--- config.mk ---
export PLATFORM = asap7
export DESIGN_NAME = irq_priority_ctrl
export DESIGN_NICKNAME = d
export VERILOG_FILES = /design/src/rtl/irq_priority_ctrl_pkg.sv /design/src/rtl/irq_priority_ctrl_prio_enc4.sv /design/src/rtl/irq_priority_ctrl.sv
export SDC_FILE = /design/constraint.sdc
export NUM_CORES = 1
export LEC_CHECK = 0
export ABC_CLOCK_PERIOD_IN_PS = 180
export BUFFER_PORTS_ARGS = -buffer_cell BUFx2_ASAP7_75t_R
export CAP_MARGIN = 20
export CORE_MARGIN = 0.5
export CORE_UTILIZATION = 55
export CORNER = BC
export DETAILED_ROUTE_END_ITERATION = 10
export PLACE_DENSITY = 0.91
export SLEW_MARGIN = 20
export SYNTH_ARGS = -nofsm -noshare
export SYNTH_HDL_FRONTEND = slang
export SYNTH_SLANG_ARGS = --single-unit
--- constraint.sdc ---
# times in ps, capacitances in fF
create_clock -name clk -period 180 [get_ports clk]
set_input_delay 36 -clock clk [delete_from_list [all_inputs] [get_ports clk]]
set_output_delay 36 -clock clk [all_outputs]
set_load 1 [all_outputs]
--- src/rtl/irq_priority_ctrl_pkg.sv ---
// -----------------------------------------------------------------------------
// irq_priority_ctrl_pkg
// Shared definitions for the interrupt priority controller: the FSM state
// encoding and the default request-line count / encoded index width.
// -----------------------------------------------------------------------------
package irq_priority_ctrl_pkg;

   localparam int unsigned IRQ_N_DEF     = 4;
   localparam int unsigned IRQ_IDX_W_DEF = 2;

   typedef enum logic {
      ST_IDLE    = 1'b0,
      ST_PRESENT = 1'b1
   } irq_state_t;

endpackage

--- src/rtl/irq_priority_ctrl_prio_enc4.sv ---
// -----------------------------------------------------------------------------
// prio_enc4
// Combinational 4-line priority encoder; the highest-numbered set bit wins.
// Ports:
//   y   [3:0] in  : candidate lines
//   a   [1:0] out : index of the highest set bit (0 when none set)
//   any       out : OR of y
// -----------------------------------------------------------------------------
module prio_enc4 (
   input  logic [3:0] y,
   output logic [1:0] a,
   output logic       any
);

   always_comb begin
      a = '0;
      if (y[3])      a = 2'd3;
      else if (y[2]) a = 2'd2;
      else if (y[1]) a = 2'd1;
      else           a = 2'd0;
   end

   assign any = |y;

endmodule

--- src/rtl/irq_priority_ctrl.sv ---
// -----------------------------------------------------------------------------
// irq_priority_ctrl
// Captures rising edges on asynchronous request lines into sticky pending
// bits, selects the highest-numbered unmasked pending line and presents its
// index through a valid/ready handshake. Re-arrival of an edge on a line that
// is still pending is flagged in a sticky overrun bit.
// Ports:
//   clk        in        : system clock, rising edge
//   rst_n      in        : asynchronous active-low reset
//   req        in  [N]   : raw request lines (asynchronous, level-held)
//   mask       in  [N]   : 1 = line excluded from selection, pending kept
//   out_ready  in        : consumer accepts the presented index
//   clr_ovr    in        : synchronous clear of all overrun flags
//   out_valid  out       : an index is presented
//   out_idx    out [IDX_W]: presented index
//   pending    out [N]   : sticky captured requests
//   overrun    out [N]   : sticky edge-while-pending flags
// -----------------------------------------------------------------------------
module irq_priority_ctrl
   import irq_priority_ctrl_pkg::*;
#(
   parameter int unsigned N     = IRQ_N_DEF,
   parameter int unsigned IDX_W = IRQ_IDX_W_DEF
) (
   input  logic             clk,
   input  logic             rst_n,
   input  logic [N-1:0]     req,
   input  logic [N-1:0]     mask,
   input  logic             out_ready,
   input  logic             clr_ovr,
   output logic             out_valid,
   output logic [IDX_W-1:0] out_idx,
   output logic [N-1:0]     pending,
   output logic [N-1:0]     overrun
);

   irq_state_t       r_state;
   logic [N-1:0]     r_sync1;
   logic [N-1:0]     r_sync2;
   logic [N-1:0]     r_prev;
   logic [N-1:0]     r_pending;
   logic [N-1:0]     r_overrun;
   logic             r_out_valid;
   logic [IDX_W-1:0] r_out_idx;

   logic [N-1:0]     w_edge;
   logic [N-1:0]     w_clr;
   logic [N-1:0]     w_cand;
   logic [3:0]       w_y4;
   logic [1:0]       w_sel;
   logic             w_any;

   assign w_edge = r_sync2 & ~r_prev;
   assign w_cand = r_pending & ~mask;

   // One-hot clear of the presented line on the accept edge.
   assign w_clr = (r_state == ST_PRESENT && out_ready)
                ? ({{(N-1){1'b0}}, 1'b1} << r_out_idx) : '0;

   // Encoder is four lines wide; narrower configurations are zero-padded.
   always_comb begin
      w_y4          = '0;
      w_y4[N-1:0]   = w_cand;
   end

   prio_enc4 u_prio_enc4 (
      .y   (w_y4),
      .a   (w_sel),
      .any (w_any)
   );

   // Synchronizer and previous-value flop for edge detection.
   always_ff @(posedge clk or negedge rst_n) begin
      if (!rst_n) begin
         r_sync1 <= '0;
         r_sync2 <= '0;
         r_prev  <= '0;
      end else begin
         r_sync1 <= req;
         r_sync2 <= r_sync1;
         r_prev  <= r_sync2;
      end
   end

   // Set dominates clear, so a fresh edge on the accepted line stays pending
   // and, because it is being cleared, does not count as an overrun.
   always_ff @(posedge clk or negedge rst_n) begin
      if (!rst_n) begin
         r_pending <= '0;
         r_overrun <= '0;
      end else begin
         r_pending <= (r_pending & ~w_clr) | w_edge;
         r_overrun <= (clr_ovr ? '0 : r_overrun) | (w_edge & r_pending & ~w_clr);
      end
   end

   always_ff @(posedge clk or negedge rst_n) begin
      if (!rst_n) begin
         r_state     <= ST_IDLE;
         r_out_valid <= 1'b0;
         r_out_idx   <= '0;
      end else begin
         case (r_state)
            ST_IDLE: begin
               if (w_any) begin
                  r_out_idx   <= IDX_W'(w_sel);
                  r_out_valid <= 1'b1;
                  r_state     <= ST_PRESENT;
               end
            end
            ST_PRESENT: begin
               if (out_ready) begin
                  r_out_valid <= 1'b0;
                  r_state     <= ST_IDLE;
               end
            end
            default: begin
               r_out_valid <= 1'b0;
               r_state     <= ST_IDLE;
            end
         endcase
      end
   end

   assign out_valid = r_out_valid;
   assign out_idx   = r_out_idx;
   assign pending   = r_pending;
   assign overrun   = r_overrun;

endmodule

# Yosys cells after proc, flatten, opt, wreduce, memory -nomap -nowiden

Index checks and enable logic that the tools add are counted.
Widths: inputs -> output; s select.

Input bits: 12
Output and inout port bits: 11
Flip-flop bits (word level): 24
Word-level logic and storage cells: 37

Shift-type cells: 1
Bitwise gates (word level): 11
Equal/unequal tests: 2
Reductions and logical operators: 4
Mux-type cells: 11

Operator list:

| operator            | count |
|---|---|
| $and 4x4->4         | 5 |
| $not 4->4           | 3 |
| $mux 4              | 2 |
| $or 4x4->4          | 2 |
| $mux 1              | 5 |
| $mux 2              | 2 |
| $pmux 1 s2          | 2 |
| $reduce_and 2->1    | 2 |
| $reduce_or 4->1     | 1 |
| $shl 1x2->4 const A | 1 |
| $ne 2x1->1 const B  | 1 |
| $ne 2x2->1 const B  | 1 |
| $logic_and 1x1->1   | 1 |
| $not 1->1           | 1 |

# Depth between registers and ports, before layout

Gate-level depths: netlist (run 1).

Depth after elaboration: 5
Depth in mapped cells: 4

# Cells and area by module

A second synthesis (run 1) with hierarchy kept.

Cell total of the unflattened synthesis: 80
Area, all modules: 13.399 um^2

By module, submodules not included:

| module            | times used | area each (um^2) | cells each |
|---|---|---|---|
| irq_priority_ctrl | 1          | 12.991           | 76 |
| prio_enc4         | 1          | 0.408            | 4 |

# Worst setup path before layout (run 1)

No wires, ideal clock.

Kind: reg-to-reg
From: reg r_out_idx[1] (netlist: out_idx[1])
To: reg r_overrun[1] (netlist: overrun[1])
Buffers on the path: 0
Stages on the path, launching flop included: 4
Slack: 65.2 ps
Arrival: 109.1 ps
Clock period less this slack: 114.8 ps
Path through: DFFASRHQNx1 > INVx4 > OR4x1 > AO32x1

Longest elaborated chain between the ends: 5

RTL lines:

| what                   | line                     | text |
|---|---|---|
| start, declared        | irq_priority_ctrl.sv:44  | `logic [IDX_W-1:0] r_out_idx;` |
| start signal, assigned | irq_priority_ctrl.sv:106 | `r_out_idx <= IDX_W'(w_sel);` |
| $shl 1x2->4            | irq_priority_ctrl.sv:58  | `? ({{(N-1){1'b0}}, 1'b1} << r_out_idx) : '0;` |
| $mux 4                 | irq_priority_ctrl.sv:58  |  |
| $not 4->4              | irq_priority_ctrl.sv:93  | `r_overrun <= (clr_ovr ? '0 : r_overrun) \| (w_edge & r_pending & ~w_clr);` |
| $and 4x4->4            | irq_priority_ctrl.sv:93  |  |
| $or 4x4->4             | irq_priority_ctrl.sv:93  |  |
| end signal, assigned   | irq_priority_ctrl.sv:93  |  |
| end, declared          | irq_priority_ctrl.sv:42  | `logic [N-1:0] r_overrun;` |

Every way passes these cells.
A chain may end at the register's enable or synchronous reset.

# Final worst setup path (run 1)

From: reg r_pending[2] (netlist: pending[2])
To: out pending[2]

RTL lines:

| what                   | line                    | text |
|---|---|---|
| start, declared        | irq_priority_ctrl.sv:41 | `logic [N-1:0] r_pending;` |
| start signal, assigned | irq_priority_ctrl.sv:92 | `r_pending <= (r_pending & ~w_clr) \| w_edge;` |
| end, declared          | irq_priority_ctrl.sv:33 | `output logic [N-1:0] pending,` |

No word-level cell between the ends.

==> summary.md, run 1 <==
| Metric | Value |
|---|---|
| First-pass DRT Iterations | 2 |
| Average vias per placed instance | approximately 5.2 |
| Area Growth Syn to Fin | 31.3% |
| Final Util | 0.746 |
| CTS Buffer Depth | 2 |
| Cells after Synth | 79 |
| CTS tree | built |
| Register-to-register setup slack | 49 ps |
| DRC Markers | 0 |
| Gpl congestion | 0.514 |
| FP Rows | 18 |
| Max-cap check violation count | 0 |
| Placed cells | 159 |
| CTS sink cnt | 24 |
| Clock Skews | roughly 3.1 ps |
| P per Cell Area | 34,200 mW/mm² |
| Setup Crit Path Kind | flip-flop to primary output |
| Fin cells | 167 |
| Leakage | 6.84 nW |
| Largest net degree at the start of global routing | 25 |
| Asr flop ratio synth | 1.00 |
| Area contributors post-synth | DFFASRHQNx1, INVx1, AO21x1, AO32x1, OR4x1 |
| First-pass GRT wire length | 353 µm |
| Clock root buffer | BUFx2 |
| Crit path DAT | 124 ps |
| Synthesized area per cell | around 0.17 µm² |
| Max Fclk | 6270 MHz |
| H-tree levels | 1 |
| Placeable Area | about 24 µm² |
| Fin crit share | 0.887 |
| Netlist Area Pre-Place | approximately 13 µm² |
| Number of global-route vias before repair | ~860 |
| Die ar. | between 30 and 40 µm² |
| RSZ-0062 raised after global routing | no |
| Routed len/inst | around 1.2 µm |
| Skew-Pair Late Insertion Delay | around 35 ps |
| Post-synthesis sequential area ratio | 0.678 |
| Routed Antenna Nets | 0 |
| Largest family of logic cells by synthesized area | compound AO/OA/AOI/OAI gates |
| Number of synthesized register bits | 24 |
| DRT iter0 DRCs | 25 |
| CTS Buf Count | 3 |
| Critical Path RT | 144 ps |
| Slew @ Worst Pin | a little under 80 ps |
| Adder-cell share of the synthesized area | 0 |
| Initial core utilization | 0.568 |
| Worst setup startpoint | pending[2] |
| FF-to-FF End | overrun[0] |
| Area leader, netlist | DFFASRHQNx1 |
| IO Port Bufs | 22 |
| R2R depth | 2 |
| Min Tclk post-route | 160 ps |
| R2R Path Start | r_state |
| Setup crit end kind | primary output |
| Vias | slightly below 900 |
| Finish-stage setup viols | 0 |
| Max Fanout on Critical Path | 4 |
| Synth Flop Type | DFFASRHQNx1 |
| Synth top area share | 0.678 |
| Chip Width | between 5 and 6 µm |
| Worst vdd ir | 13,100 µV |
| Post-Place Cell Area | 16.9 µm² |
| Ant. Diodes | 0 |
| Most common cell in the netlist | DFFASRHQNx1 |
| # IOs | 23 |
| Compound-gate portion of the synthesized area | 0.155 |
| Detailed placer's ending HPWL | around 160 µm |
| Total GRT Usage | 0.0811 |
| XOR/XNOR Fraction of Synth Area | 0 |
| Status | finished, final reports clean |
| Fill cells | approximately 120 |
| Drt total wl | approximately 200 µm |
| Cell area after layout | 17.6 µm² |
| Final hold viol count | 0 |
| Syn. warnings | 1 |
| Worst hold-check path type | primary input to async pin |
| Slew margin rel. | 0.753 |
| Max-slew violations | 0 |
| Die Ht | between 5 and 6 µm |
| Share of layout cells above drive strength 1 | 0.298 |
| Clock slew at reported path FFs | about 29 ps |
| Synth cell count leaders | DFFASRHQNx1, INVx1, AO21x1 |
| Setup repair bufs after CTS | 0 |
| Number of library cell types mapped by synthesis | 17 |
| Crit start category | flip-flop |
| Remaining global-route overflow | 0 |
| Nets | approximately 140 |
| Post-synthesis simple-gate area fraction | 0.0696 |
| Total power | 0.000603 W |
| Total Neg Setup Slack | 0 ps |
## what timing repair did
item                      CTS  global route
gates resized for setup     0             0
hold buffers                4             0
hold endpoints to repair    4             0
## state kept, by name, indices dropped and copies added, names as in the netlist
| register | cells |
|---|---|
| overrun | 4 |
| pending | 4 |
| r_prev | 4 |
| r_sync1 | 4 |
| r_sync2 | 4 |
| out_idx | 2 |
| out_valid | 1 |
| r_state | 1 |
## report_power, final
part	leakage, nW	switching (W)	internal (W)
logic	3.67	0.0000976	0.000102
clock network	0.283	0.0000584	0.0000478
registers	2.88	0.0000510	0.000246
total	6.84	0.000207	0.000396
## worst max-delay path: stages, from the launching register on
cell	delay, ps
DFFASRHQNx1	55
INVx1	16
BUFx2	17
## per-layer routing
layer | vias up | routed length [µm] | track usage | part of all wire
M7 | - | 0 | 0 | 0
M6 | 0 | 0 | 0 | 0
M5 | 0 | 6 | 0.0328 | 0.030
M4 | 12 | 25 | 0.0330 | 0.12
M3 | 70 | 103 | 0.159 | 0.51
M2 | 463 | 65 | 0.179 | 0.32
M1 | 330 | - | - | -
## how the worst max path moves through the flow
| stage | slack [ps] | to | cells after the start |
|---|---|---|---|
| CTS | 21 | pending[2] | 2 |
| global placement | 54 | overrun[2] | 2 |
| global route | 14 | pending[2] | 2 |
| finish | 20 | pending[2] | 2 |
| floorplan | 65 | overrun[1] | 3 |
| detailed placement | 53 | overrun[3] | 2 |
## kinds of logic after synthesis
logic type / Yosys count
flip-flops: 24
other: 1
buffers and inverters: 25
AND/OR/NAND/NOR: 10
AO/OA/AOI/OAI: 19
## layout by cell type, fill, tap and decap left out, drive strengths merged
cell,n
AOI21,1
OR4,4
DFFASRHQN,24
NAND2,1
OAI22,2
AO32,5
INV,24
OA22,1
BUF,30
TIEHI,24
AO21,7
OR2,1
AND2,4
OAI21,2
OA21,1
## metrics by stage
stage,setup WS [ps],hold WS [ps]
4_1_cts,20.7,5.62
3_3_place_gp,54.4,31.0
3_5_place_dp,52.9,31.6
2_1_floorplan,65.2,19.1
6_report,20.4,5.00
5_1_grt,14.3,3.90
## area by class of cell
cell class / count / area [µm²] / share of cell area
Multi-Input combinational cell: 29 / 3.02 / 0.171
Sequential cell: 24 / 9.10 / 0.517
Tap cell: 36 / 1.05 / 0.0596
Inverter: 24 / 1.11 / 0.0629
Clock buffer: 4 / 0.394 / 0.0224
Timing Repair Buffer: 26 / 1.90 / 0.108
Tie cell: 24 / 1.05 / 0.0596
Power figures use the tool's default switching activity.
==> run 2: changes to the inputs <==
--- a/config.mk
+++ b/config.mk
@@ -6,12 +6,13 @@
 export NUM_CORES = 1
 export LEC_CHECK = 0
 export ABC_CLOCK_PERIOD_IN_PS = 180
-export BUFFER_PORTS_ARGS = -buffer_cell BUFx2_ASAP7_75t_R
+export BUFFER_PORTS_ARGS = -buffer_cell BUFx3_ASAP7_75t_R
 export CAP_MARGIN = 20
 export CORE_MARGIN = 0.5
 export CORE_UTILIZATION = 55
 export CORNER = BC
 export DETAILED_ROUTE_END_ITERATION = 10
+export GPL_TIMING_DRIVEN = 0
 export PLACE_DENSITY = 0.91
 export SLEW_MARGIN = 20
 export SYNTH_ARGS = -nofsm -noshare
==> summary.md, run 2 (same netlist as run 1, synthesis figures left out) <==
| Metric | Value |
|---|---|
| Vias | 871 (-0.46%) |
| CTS Buf Count | 3 (unchanged) |
| P per Cell Area | 34,000 mW/mm² (-0.71%) |
| Average vias per placed instance | 5.15 (-1.6%) |
| Finish-stage setup viols | 0 (unchanged) |
| Crit start category | flip-flop |
| Initial core utilization | 0.568 (unchanged) |
| Ant. Diodes | 0 (unchanged) |
| Nets | 146 (+1.4%) |
| CTS sink cnt | 24 (unchanged) |
| Fill cells | 133 (+15%) |
| Final hold viol count | 0 (unchanged) |
| Die ar. | 35.3 µm² (unchanged) |
| Post-Place Cell Area | 17.4 µm² (+2.8%) |
| CTS tree | built |
| Status | finished, final reports clean |
| H-tree levels | 1 (unchanged) |
| Final hold slack | 2.33 ps (-2.67 ps) |
| Clock root buffer | BUFx2 |
| Slew margin rel. | 0.831 (+0.0774) |
| Gpl congestion | 0.482 (-6.2%) |
| Wire length on M2 | 58 µm (-11%) |
| Setup Crit Path Kind | flip-flop to primary output |
| Leakage | 7.45 nW (+9.0%) |
| Total Neg Setup Slack | 0 ps (unchanged) |
| Skew-Pair Late Insertion Delay | 36 ps (about the same) |
| Hold Path Origin | out_ready |
| CTS Buffer Depth | 2 (unchanged) |
| Clock slew at reported path FFs | 29 ps (about the same) |
| Final Util | 0.764 (+0.0185) |
| FF-to-FF End | overrun[0] |
| Wire length on M3 | 104 µm (+0.97%) |
| Area Growth Syn to Fin | 34.6% |
| Min Tclk post-route | 160 ps (-0.0464 ps) |
| FP Rows | 18 (unchanged) |
| Max-cap check violation count | 0 (unchanged) |
| Share of layout cells above drive strength 1 | 0.308 (+0.0106) |
| Clock Skews | 2.92 ps (-0.205 ps) |
| Multi-input gate area | 3.02 µm² (unchanged) |
| RSZ-0062 raised after global routing | no |
| Chip Width | 5.94 µm (unchanged) |
| First-pass DRT Iterations | 2 (unchanged) |
| # IOs | 23 (unchanged) |
| Setup crit end kind | primary output |
| First-pass GRT wire length | 344 µm (-2.5%) |
| Crit path DAT | 124 ps (about the same) |
| DRC Markers | 0 (unchanged) |
| Max Fanout on Critical Path | 4 (unchanged) |
| Routed Antenna Nets | 0 (unchanged) |
| Sequential Area | 9.10 µm² (unchanged) |
| Slew @ Worst Pin | 54.2 ps (-24.8 ps) |
| Hold path depth | 2 |
| Total GRT Usage | 0.0785 (-0.00258) |
| Max Fclk | 6270 MHz (about the same) |
| Critical Path RT | 144 ps (about the same) |
| Total power | 0.000613 W (+1.8%) |
| IO Port Bufs | 22 (unchanged) |
| Routed len/inst | 1.14 µm (-5.1%) |
| Placeable Area | 23.6 µm² (unchanged) |
| Drt total wl | 193 µm (-4.0%) |
| Most frequent cells in the layout | DFFASRHQNx1, TIEHIx1, INVx1, BUFx3, BUFx2 |
| Register-to-register setup slack | 58 ps (+9 ps) |
| Fin crit share | 0.886 (about the same) |
| Worst hold-check path type | primary input to flip-flop |
| Detailed placer's ending HPWL | 161 µm (+0.44%) |
| Die Ht | 5.94 µm (unchanged) |
| Number of global-route vias before repair | 824 (-3.9%) |
| DRT iter0 DRCs | 34 (+36%) |
| Largest net degree at the start of global routing | 25 (unchanged) |
| Max-slew violations | 0 (unchanged) |
| Remaining global-route overflow | 0 (unchanged) |
| R2R Path Start | out_idx[1] |
| Cell area after layout | 18.1 µm² (+2.5%) |
| Hold EP | r_state |
| Worst vdd ir | 14,200 µV (+9.1%) |
| Resize count post-CTS | 0 (unchanged) |
| R2R depth | 3 (+1) |
| Length of routed M4 wiring | 25 µm (unchanged) |
==> run 2: layer usage <==
| metal | vias up | part of all wire | global-route usage |
|---|---|---|---|
| M7 | - | 0 | 0 |
| M6 | 0 | 0 | 0 |
| M1 | 334 | - | - |
| M4 | 11 | 0.13 | 0.0330 |
| M2 | 460 | 0.30 | 0.164 |
| M5 | 0 | 0.026 | 0.0227 |
| M3 | 66 | 0.54 | 0.167 |
==> run 2: metrics by stage <==
stage	worst slack (ps)	cells
4_1_cts	20.3	168
2_1_floorplan	65.2	102
3_5_place_dp	59.2	160
5_1_grt	16.2	169
3_3_place_gp	61.5	160
6_report	20.5	169
==> run 2: how the worst max path moves through the flow <==
stage | start | cells after the start | slack [ps] | end
floorplan | out_idx[1] | 3 | 65 | overrun[1]
global placement | out_idx[1] | 3 | 62 | overrun[0]
detailed placement | out_idx[1] | 3 | 59 | overrun[0]
CTS | pending[2] | 2 | 20 | pending[2]
global route | pending[2] | 2 | 16 | pending[2]
finish | pending[2] | 2 | 20 | pending[2]
==> run 2: timing repair <==
| item | in CTS | in global routing |
|---|---|---|
| hold buffers | 4 | 1 |
| endpoints found under the hold margin | 4 | 11 |
| endpoints found under the setup margin | 0 | 0 |
| setup buffers | 0 | 0 |
==> run 2: cell type report <==
| class | instances | area share |
|---|---|---|
| well taps | 36 | 0.0582 |
| flip-flops and latches | 24 | 0.504 |
| repair buffers | 27 | 0.127 |
| clock buffers | 3 | 0.0121 |
| inverters | 24 | 0.0614 |
| tie cells | 24 | 0.0582 |
| multi-input cells | 29 | 0.167 |
| plain buffers | 1 | 0.00808 |
| clock inverters | 1 | 0.00404 |
==> run 2: worst max-delay path, cell delays in order, from the launching register on <==
cell	delay [ps]
DFFASRHQNx1	55
INVx1	17
BUFx3	16
==> run 2: report_power, final <==
group	internal [W]	switching (W)
Combinational	0.000128	0.000114
Sequential	0.000246	0.0000386
Clock	0.0000261	0.0000603
==> run 3: changes to the inputs <==
--- a/config.mk
+++ b/config.mk
@@ -14,6 +14,7 @@
 export DETAILED_ROUTE_END_ITERATION = 10
 export GPL_TIMING_DRIVEN = 0
 export PLACE_DENSITY = 0.91
+export REMOVE_ABC_BUFFERS = 1
 export SLEW_MARGIN = 20
 export SYNTH_ARGS = -nofsm -noshare
 export SYNTH_HDL_FRONTEND = slang
==> summary.md, run 3 (same netlist as run 1, synthesis figures left out) <==
| Metric | Value |
|---|---|
| Initial core utilization | 0.568 (unchanged) |
| Critical Path RT | 144 ps (about the same) |
| FP Rows | 18 (unchanged) |
| Routed Antenna Nets | 0 (unchanged) |
| Final hold slack | 3.71 ps (+1.37 ps) |
| Resize count post-CTS | 0 (unchanged) |
| Final Util | 0.762 (-0.00185) |
| Die ar. | 35.3 µm² (unchanged) |
| Fill cells | 112 (-16%) |
| Worst path cell trace | INVx1 -> BUFx3 |
| Hold EP | r_state |
| Worst vdd ir | 14,700 µV (+3.2%) |
| P per Cell Area | 34,400 mW/mm² (+1.3%) |
| Hold Path Origin | out_ready |
| Status | finished, final reports clean |
| Share of layout cells above drive strength 1 | 0.303 (-0.00524) |
| Register-to-register setup slack | 45 ps (-12 ps) |
| R2R Path Start | r_state |
| Fin crit share | 0.877 (-0.00969) |
| Ant. Diodes | 0 (unchanged) |
| Leakage | 7.43 nW (-0.31%) |
| Post-placement setup slack | 49.5 ps (-9.72 ps) |
| # IOs | 23 (unchanged) |
| Placeable Area | 23.6 µm² (unchanged) |
| First-pass DRT Iterations | 2 (unchanged) |
| Max-slew violations | 0 (unchanged) |
| Clock root buffer | BUFx2 |
| Slew @ Worst Pin | 65.9 ps (+11.7 ps) |
| Die Ht | 5.94 µm (unchanged) |
| Final worst slack | 22.2 ps (+1.74 ps) |
| R2R depth | 2 (-1) |
| Cell area after layout | 18.0 µm² (-0.24%) |
| CTS sink cnt | 24 (unchanged) |
| Most frequent cells in the layout | DFFASRHQNx1, TIEHIx1, INVx1, BUFx3, BUFx2 |
| CTS Buf Count | 3 (unchanged) |
| Nets | 145 (-0.68%) |
| Drt total wl | 202 µm (+4.7%) |
| Worst hold-check path type | primary input to flip-flop |
| Setup crit end kind | primary output |
| Post-Place Cell Area | 17.2 µm² (-0.84%) |
| Remaining global-route overflow | 0 (unchanged) |
| IO Port Bufs | 22 (unchanged) |
| Detailed placer's ending HPWL | 166 µm (+3.7%) |
| CTS Buffer Depth | 2 (unchanged) |
| Max Fclk | 6340 MHz (+1.1%) |
| FF-to-FF End | overrun[2] |
| Setup Crit Path Kind | flip-flop to primary output |
| Final hold viol count | 0 (unchanged) |
| Clock slew at reported path FFs | 27 ps (-2 ps) |
| Area Growth Syn to Fin | 34.2% |
| DRT iter0 DRCs | 26 (-24%) |
| Vias | 893 (+2.5%) |
| Delay-heaviest family, CP | flip-flops |
| Hold-fix buffers at CTS | 4 (unchanged) |
| Total GRT Usage | 0.0809 (+0.00233) |
| WP buf/inv | 2 (unchanged) |
| H-tree levels | 1 (unchanged) |
| Hold path depth | 2 (unchanged) |
| First-pass GRT wire length | 361 µm (+4.9%) |
| Number of global-route vias before repair | 906 (+10%) |
| Worst path slowest cell | DFFASRHQNx1 |
| DRC Markers | 0 (unchanged) |
| Largest net degree at the start of global routing | 25 (unchanged) |
| Crit path DAT | 122 ps (-2 ps) |
| Max Fanout on Critical Path | 4 (unchanged) |
| Gpl congestion | 0.492 (+2.0%) |
| RSZ-0062 raised after global routing | no |
| Crit start category | flip-flop |
| Skew-Pair Late Insertion Delay | 35 ps (about the same) |
| Finish-stage setup viols | 0 (unchanged) |
| Average vias per placed instance | 5.32 (+3.1%) |
| Chip Width | 5.94 µm (unchanged) |
| Clock Skews | 2.73 ps (-0.188 ps) |
| Routed len/inst | 1.20 µm (+5.3%) |
| Setup repair bufs after CTS | 0 (unchanged) |
| Max-cap check violation count | 0 (unchanged) |
| Total Neg Setup Slack | 0 ps (unchanged) |
| Min Tclk post-route | 158 ps (-1.74 ps) |
| Slew margin rel. | 0.794 (-0.0366) |
| Slowest stage delay, CP | 54 ps (about the same) |
| CTS tree | built |
## run 3: cell count changes in the layout (fill, tap and decap cells not counted), sizes merged
cell  before  now
INV       25   24
## run 3: final cells by class
class	instances	area [µm²]	share of cell area
repair buffers	27	2.29	0.127
flip-flops and latches	24	9.10	0.505
multi-input cells	29	3.02	0.168
well taps	36	1.05	0.0583
tie cells	24	1.05	0.0583
inverters	24	1.11	0.0615
clock buffers	4	0.394	0.0219
## run 3: per-stage QoR
stage,instances,total power [W]
after floorplan,101,0.000430
after global placement,159,0.000512
after detailed placement,159,0.000519
after CTS,167,0.000621
after global routing,168,0.000640
final,168,0.000619
## run 3: worst max-delay path by stage
stage,to,cells after the start,start
5_1_grt,pending[2],2,pending[2]
2_1_floorplan,overrun[0],2,r_state
3_3_place_gp,overrun[2],2,r_state
4_1_cts,out_idx[1],2,out_idx[1]
6_report,pending[2],2,pending[2]
3_5_place_dp,overrun[2],2,r_state
## run 3: worst register-to-register path: cells and delay by family, from the launching register on
kind | cells | stage delay (ps)
flip-flops | 1 | 71
AO/OA/AOI/OAI | 1 | 23
AND/OR/NAND/NOR | 1 | 38
## run 3: power breakdown
group | switching, W | internal [W] | leakage, nW | total, W
combinational | 0.0000993 | 0.000119 | 4.26 | 0.000218
sequential | 0.0000516 | 0.000246 | 2.88 | 0.000297
clock | 0.0000564 | 0.0000478 | 0.283 | 0.000104
total | 0.000207 | 0.000412 | 7.43 | 0.000619
## run 3: routing by layer
metal	global-route usage	wire length, µm	vias to the layer above
M2	0.163	60	488
M1	-	-	332
M3	0.174	111	61
M5	0.0265	6	0
M4	0.0330	24	12
M7	0	0	-
M6	0	0	0
